[config.mk]
export PLATFORM = ihp-sg13g2
export DESIGN_NAME = ulpi_rx_packet
export DESIGN_NICKNAME = d
export VERILOG_FILES = /design/src/rtl/ulpi_rx_packet_pkg.sv /design/src/rtl/ulpi_rx_packet.sv
export SDC_FILE = /design/constraint.sdc
export NUM_CORES = 1
export LEC_CHECK = 0
export BUFFER_PORTS_ARGS = -buffer_cell sg13g2_buf_2
export CAP_MARGIN = 20
export CORE_MARGIN = 18
export CORE_UTILIZATION = 45
export DETAILED_ROUTE_END_ITERATION = 12
export GPL_TIMING_DRIVEN = 1
export PLACE_DENSITY = 0.66
export SLEW_MARGIN = 10
export SYNTH_ARGS = -nofsm -noshare
export SYNTH_HDL_FRONTEND = slang
export SYNTH_SLANG_ARGS = --single-unit
[constraint.sdc]
create_clock -name clock -period 1.5 [get_ports clock]
set_input_delay 0.3 -clock clock [delete_from_list [all_inputs] [get_ports clock]]
set_output_delay 0.3 -clock clock [all_outputs]
set_load 0.05 [all_outputs]
[src/rtl/ulpi_rx_packet_pkg.sv]
// Shared ULPI receive definitions: RX CMD field encodings, USB packet limits
// and the framer state type.
package ulpi_rx_packet_pkg;

    // RxEvent field, RX CMD bits [5:4]
    typedef enum logic [1:0] {
        RXEV_INACTIVE  = 2'b00,
        RXEV_ACTIVE    = 2'b01,
        RXEV_HOST_DISC = 2'b10,
        RXEV_ERROR     = 2'b11
    } rx_event_e;

    // LineState field, RX CMD bits [1:0]
    typedef enum logic [1:0] {
        LS_SE0 = 2'b00,
        LS_J   = 2'b01,
        LS_K   = 2'b10,
        LS_SE1 = 2'b11
    } line_state_e;

    // PID + 1024 payload bytes + CRC16
    localparam int USB_MAX_PKT_LEN = 1027;

    typedef enum logic [1:0] {
        ST_SYNC,
        ST_IDLE,
        ST_RECV,
        ST_DROP
    } rx_state_e;

    // Host-disconnect is not tracked, so it counts as a plain active report.
    function automatic logic rxev_is_active(input rx_event_e ev);
        return (ev == RXEV_ACTIVE) || (ev == RXEV_HOST_DISC);
    endfunction

endpackage

[src/rtl/ulpi_rx_packet.sv]
// ULPI receive framer: splits RX CMDs from packet bytes and re-emits each USB
// packet as a byte-wide stream, delayed by one byte so tlast lands on the last byte.
module ulpi_rx_packet
    import ulpi_rx_packet_pkg::*;
#(
    parameter int MAX_PKT_LEN = USB_MAX_PKT_LEN
) (
    input  logic       clock,
    input  logic       reset,
    input  logic       ulpi_dir_i,
    input  logic       ulpi_nxt_i,
    input  logic [7:0] ulpi_data_i,
    output logic       m_tvalid_o,
    input  logic       m_tready_i,
    output logic       m_tlast_o,
    output logic [7:0] m_tdata_o,
    output logic       rx_active_o,
    output logic [1:0] line_state_o,
    output logic       rx_error_o
);

    localparam int               LEN_W   = $clog2(MAX_PKT_LEN + 1);
    localparam logic [LEN_W-1:0] LEN_MAX = LEN_W'(MAX_PKT_LEN);

    rx_state_e        state;
    rx_state_e        state_nxt;
    logic             dir_q;
    logic [7:0]       hold_data;
    logic             hold_full;
    logic [LEN_W-1:0] len;

    rx_event_e rx_event;
    logic      turnaround;
    logic      data_byte;
    logic      rx_cmd;
    logic      dir_fall;
    logic      eop;
    logic      start_cmd;
    logic      error_cmd;

    logic emit;
    logic emit_last;
    logic fsm_error;
    logic load_byte;
    logic clear_pkt;

    // Bus-cycle classification; turnaround cycles carry no valid data.
    assign rx_event   = rx_event_e'(ulpi_data_i[5:4]);
    assign turnaround = ulpi_dir_i && !dir_q;
    assign data_byte  = ulpi_dir_i && dir_q && ulpi_nxt_i;
    assign rx_cmd     = ulpi_dir_i && dir_q && !ulpi_nxt_i;
    assign dir_fall   = !ulpi_dir_i && dir_q;
    assign start_cmd  = rx_cmd && rxev_is_active(rx_event);
    assign error_cmd  = rx_cmd && (rx_event == RXEV_ERROR);
    assign eop        = (rx_cmd && (rx_event == RXEV_INACTIVE)) || dir_fall;

    // NOTE: sequential state uses non-blocking assignments so every register
    // samples pre-edge values regardless of block evaluation order.
    always_ff @(posedge clock) begin
        if (reset) begin
            state <= ST_SYNC;
            dir_q <= 1'b0;
        end else begin
            state <= state_nxt;
            dir_q <= ulpi_dir_i;
        end
    end

    // NOTE: every output of this block gets a default first; a path that
    // left one unassigned would infer a latch.
    always_comb begin
        state_nxt = state;
        emit      = 1'b0;
        emit_last = 1'b0;
        fsm_error = 1'b0;
        load_byte = 1'b0;
        clear_pkt = 1'b0;
        case (state)
            ST_SYNC: begin
                if ((rx_cmd && (rx_event == RXEV_INACTIVE)) || !ulpi_dir_i)
                    state_nxt = ST_IDLE;
            end
            ST_IDLE: begin
                if (start_cmd || (turnaround && ulpi_nxt_i)) begin
                    clear_pkt = 1'b1;
                    state_nxt = ST_RECV;
                end else if (error_cmd) begin
                    fsm_error = 1'b1;
                    state_nxt = ST_DROP;
                end
            end
            ST_RECV: begin
                if (eop) begin
                    emit      = hold_full;
                    emit_last = hold_full;
                    state_nxt = ST_IDLE;
                end else if (error_cmd || (data_byte && (len == LEN_MAX))) begin
                    emit      = hold_full;
                    emit_last = hold_full;
                    fsm_error = 1'b1;
                    state_nxt = ST_DROP;
                end else if (data_byte) begin
                    emit      = hold_full;
                    load_byte = 1'b1;
                end
            end
            ST_DROP: begin
                if (eop)
                    state_nxt = ST_IDLE;
            end
            default: state_nxt = ST_SYNC;
        endcase
    end

    always_ff @(posedge clock) begin
        if (reset || clear_pkt) begin
            hold_full <= 1'b0;
            len       <= '0;
        end else if (load_byte) begin
            hold_full <= 1'b1;
            if (len != LEN_MAX)
                len <= len + 1'b1;
        end
    end

    // NOTE: the byte holder has no reset; hold_full alone says whether it is valid.
    always_ff @(posedge clock) begin
        if (load_byte)
            hold_data <= ulpi_data_i;
    end

    always_ff @(posedge clock) begin
        if (reset) begin
            m_tvalid_o   <= 1'b0;
            m_tlast_o    <= 1'b0;
            m_tdata_o    <= 8'h00;
            rx_active_o  <= 1'b0;
            line_state_o <= LS_SE0;
            rx_error_o   <= 1'b0;
        end else begin
            m_tvalid_o <= emit;
            m_tlast_o  <= emit_last;
            if (emit)
                m_tdata_o <= hold_data;
            // A beat refused by the sink is lost; flag it one cycle later.
            rx_error_o <= fsm_error || (m_tvalid_o && !m_tready_i);
            if (rx_cmd)
                line_state_o <= ulpi_data_i[1:0];
            if (rx_cmd)
                rx_active_o <= (rx_event != RXEV_INACTIVE);
            else if (turnaround && ulpi_nxt_i)
                rx_active_o <= 1'b1;
            else if (dir_fall)
                rx_active_o <= 1'b0;
        end
    end

endmodule

[After elaboration in Yosys (flattened, before gate mapping)]
Index checks and enable logic that the tools add are counted.
Storage, ports and cells
  bits of input ports: 13
  word-level logic and storage cells: 81
  flip-flop bits (word level): 37
Cells by class
  multiplexer cells: 27
  add/sub/neg operators: 1
  bitwise operators: 1
  reductions and logical operators: 29
  equal/unequal tests: 12
Operator list (number)
  1-bit 2-to-1 mux: 19
  2-bit 2-to-1 mux: 6
  11-bit by 1-bit adder with 11-bit output, second input constant: 1
  11-bit == test, second input constant: 1
  1-bit logical AND: 11
  11-bit != test, second input constant: 1
  2-bit == test, second input constant: 4
  2-bit one-hot mux with 4 select lines: 1
  1-bit logical OR: 7
  3-bit != test, second input constant: 2
  2-bit by 1-bit == test with 1-bit output, second input constant: 2
  1-bit zero test: 4
  2-bit zero test: 2
  2-bit != test, second input constant: 2
  4-bit AND reduction: 1
  3-bit nonzero test: 1
  1-bit one-hot mux with 2 select lines: 1
  2-bit AND reduction: 1
  2-bit nonzero test: 1
  2-bit OR reduction: 1
  1-bit NOT: 1

[Logic depth before layout (Yosys ltp)]
  word-level depth: 8
  gate-level depth with buffers: 7
  gate-level depth less buffers: 4

[Worst setup path before layout]
Ideal clock, no wire load.
  kind: in2reg
  start point: input port ulpi_dir_i
  end point: register len[10]
  data arrival time: 1.107 ns
  buffers on the path: 1
  required time: 1.374 ns
  path slack: 0.267 ns
  cell stages on the path: 5
  cell sequence: buf_8 -> nand3_1 -> nor4_1 -> a21o_1 -> a21oi_1
On the way
  word-level cells in the longest chain between the ends: 8
  elaborated cells on any way between the ends: 22
RTL lines
  from (decl): line ulpi_rx_packet.sv:10  | input logic ulpi_dir_i,
  1-bit logical AND: line ulpi_rx_packet.sv:50, ulpi_rx_packet.sv:51
  1-bit logical AND, on equally long branches: line ulpi_rx_packet.sv:51, ulpi_rx_packet.sv:50
  1-bit logical AND, on equally long branches: line ulpi_rx_packet.sv:54, ulpi_rx_packet.sv:97
  1-bit logical OR: line ulpi_rx_packet.sv:97  | end else if (error_cmd || (data_byte && (len == LEN_MAX))) begin
  1-bit 2-to-1 mux: line ulpi_rx_packet.sv:97
  1-bit 2-to-1 mux: line ulpi_rx_packet.sv:93  | if (eop) begin
  1-bit 2-to-1 mux: line ulpi_rx_packet.sv:78  | case (state)
  2-bit AND reduction (no line)
  to (signal assigned): line ulpi_rx_packet.sv:122  | len <= len + 1'b1;
  to (decl): line ulpi_rx_packet.sv:30  | logic [LEN_W-1:0] len;
Several ways; a longest one is shown, not always the timed one.
A chain may end at the register's enable or synchronous reset.

[Worst setup path after layout]
  start point: register dir_q
  end point: register hold_data[6]
On the way
  word-level cells in the longest chain between the ends: 7
  elaborated cells on any way between the ends: 13
RTL lines
  from (decl): line ulpi_rx_packet.sv:27  | logic dir_q;
  from (signal assigned): line ulpi_rx_packet.sv:65  | dir_q <= ulpi_dir_i;
  1-bit logical AND: line ulpi_rx_packet.sv:50, ulpi_rx_packet.sv:51
  1-bit logical AND, on equally long branches: line ulpi_rx_packet.sv:51, ulpi_rx_packet.sv:50
  1-bit logical AND, on equally long branches: line ulpi_rx_packet.sv:54, ulpi_rx_packet.sv:97
  1-bit logical OR: line ulpi_rx_packet.sv:97
  1-bit 2-to-1 mux: line ulpi_rx_packet.sv:97
  1-bit 2-to-1 mux *: line ulpi_rx_packet.sv:93
  1-bit 2-to-1 mux *: line ulpi_rx_packet.sv:78
  to (signal assigned): line ulpi_rx_packet.sv:129  | hold_data <= ulpi_data_i;
  to (decl): line ulpi_rx_packet.sv:28  | logic [7:0] hold_data;
Mark *: on every way between the ends. The rest lies on a longest branch, timed or not.

==> results_dict.tcl <==
set metrics [dict create \
    outcome "completed" \
    post_cts_resized 0 \
    finClkSkew_ns 0.00471 \
    die-width_um 124 \
    antenna_found_initial 0 \
    p_per_area_nw_per_um2 473 \
    htree_levels 3 \
    track_usage_pct 5.09 \
    cts_tree "built" \
    yosysWarnings 1 \
    ant_nets 0 \
    cp.required_ns 1.60 \
    cts_setup_buffers 0 \
    cap_violations 0 \
    drc 0 \
    cp_cell_sequence "buf_1 -> and3_1 -> nand2_1 -> a21oi_2 -> mux2_2" \
    dp.cells 259 \
    cp_slowest_cell "a21oi_2" \
    grt_pass1_wl_um 8820 \
    final_cell_mix "37 x dfrbpq_1, 37 x tiehi, 27 x buf_2" \
    synthCells 190 \
    grt_pass1_vias 1512 \
    fin_nets 283 \
    clk_pin_slew_worst_paths_ns 0.04 \
    ys_seq_elements 37 \
    diodes 0 \
    p_leak_nw 228 \
    ys_seq_area_share_pct 52.0 \
    ys_types 30 \
    dieHeight_um 124 \
    fp-row-count 23 \
    crit_path_max_fanout 8 \
    path_buf_inv 1 \
    via_count 1459 \
    tapCellCount 0 \
    cpPeakStageDelay_ns 0.23 \
    post-route-period-util_pct 84.1 \
    min_period_ns 1.26 \
    first_pass_iters 4 \
    overflow 0 \
    grt.metal3_usage_pct 7.59 \
    max_slew_margin_pct 89.7 \
    die_area_um2 15400 \
    ctsHoldBuffers 0 \
    synthFlopType "dfrbpq_1" \
    yosys-top-cells-area "dfrbpq_1 52%, mux2_1 7.3%, nor2b_1 5.5%" \
    path_class "flip-flop to flip-flop" \
    peakVddDrop_mv 1.79 \
    fin_tns_setup_ns 0 \
    regToRegSetupSlack_ns 0.24 \
    drt_wl_total_um 5360 \
    whs_ns 0.279 \
    cts_num_sinks 37 \
    gp_congestion 0.476 \
    port_buffers 26 \
    setup-violations-final 0 \
    io_pins 27 \
    clk_latency_ns 0.22 \
    core_area_um2 7600 \
    startpoint_type "flip-flop" \
    initial_core_util_pct 45.9 \
    viasPerCell 5.38 \
    hp-class "primary input to flip-flop" \
    use_metal4_pct 0 \
    slew_viol_final 0 \
    layout.cells.non_filler 271 \
    drv_fanout 0 \
    critical_path_arrival_ns 1.36 \
    cpLargestDelayFamily "simple AND/OR/NAND/NOR gates" \
    netlist.area_leader.share_pct 52.0 \
    dpl.hpwl_um 4160 \
    grt.busiest_layer "Metal2" \
    rsz0062_at_grt "no" \
    yosys.area.top_type "dfrbpq_1" \
    cts_buffers 9 \
    fmax_mhz 793 \
    cts_buffer_depth 2 \
    clockRootBuffer "buf_4" \
    finalHoldViolations 0 \
    wl_per_cell_um 19.8 \
    endpoint_kind "flip-flop" \
    worst_pin_slew_ns 0.259 \
    grtUsagemetal2_pct 13.5 \
    syn_area_um2 3490 \
    area_delta_synth_final_pct 19.0 \
    grt_max_degree 9 \
    synth.avg_cell_area_um2 18.4 \
    drt_first_iter_violations 95 \
    drive_gt1_share_pct 17.3 \
]
==> report_power, final <==
group / internal, mW / total [mW] / switching, mW
Sequential: 1.38 / 1.39 / 0.0140
Clock: 0.226 / 0.448 / 0.222
Combinational: 0.0605 / 0.123 / 0.0625
==> Yosys cell counts (3+ instances only) <==
master,instances
nand2_1,5
o21ai_1,6
a21oi_1,17
nor2_1,10
nor4_1,3
nor3_1,6
nand4_1,3
xnor2_1,6
nand3_1,6
dfrbpq_1,37
nand2b_1,8
nor2b_1,21
mux2_2,7
and2_1,3
buf_1,5
or2_1,4
inv_1,9
a21o_1,5
mux2_1,14
==> layer usage <==
layer / vias to the layer above / wire length, um
Metal5: - / 0
Metal3: 21 / 2310
Metal1: 809 / -
Metal2: 629 / 2960
Metal4: 0 / 92
==> state kept, by name, summed over array words and instances, names as in the netlist <==
register,flops
hold_data,8
rx_error_o,1
rx_active_o,1
state,2
line_state_o,2
len,11
dir_q,1
m_tlast_o,1
hold_full,1
m_tvalid_o,1
m_tdata_o,8
==> cell type report <==
class	instances	area, um2
Inverter	9	49.0
Multi-Input combinational cell	136	1540
Sequential cell	37	1810
Tie cell	37	269
Fill cell	446	3440
Clock inverter	3	16.3
Clock buffer	9	131
Timing Repair Buffer	40	339
==> cells by family (layout without fill, tap and decap cells) <==
| kind of cell | count (synthesis) | after routing | synth area share [%] |
|---|---|---|---|
| AOI/OAI and AO/OA | 32 | 32 | 9.36 |
| xor gates and xnor gates | 6 | 6 | 2.50 |
| buffers and inverters | 16 | 61 | 3.80 |
| DFF | 37 | 37 | 52.0 |
| muxes | 21 | 21 | 11.3 |
| other | 1 | 37 | 0.208 |
| and+or+nand+nor | 77 | 77 | 20.9 |
==> worst paths after layout <==
| path | start | to | depth (start not counted) |
|---|---|---|---|
| setup / recovery | dir_q | hold_data[6] | 5 |
| hold / removal | ulpi_data_i[2] | hold_data[2] | 2 |
| setup reg to reg | dir_q | hold_data[6] | 5 |
| hold reg to reg | hold_full | hold_full | 2 |
==> stage by stage <==
step	power [mW]	util, %	cell area (um2)	worst slack (ns)
floorplan	1.50	-	3750	0.267
global placement	1.53	52.7	4010	0.153
detailed placement	1.53	52.7	4010	0.117
CTS	1.98	54.7	4150	0.219
global route	2.03	54.7	4150	0.147
finish	1.96	54.7	4150	0.239
Note: power is estimated with default switching activity, not from simulation.
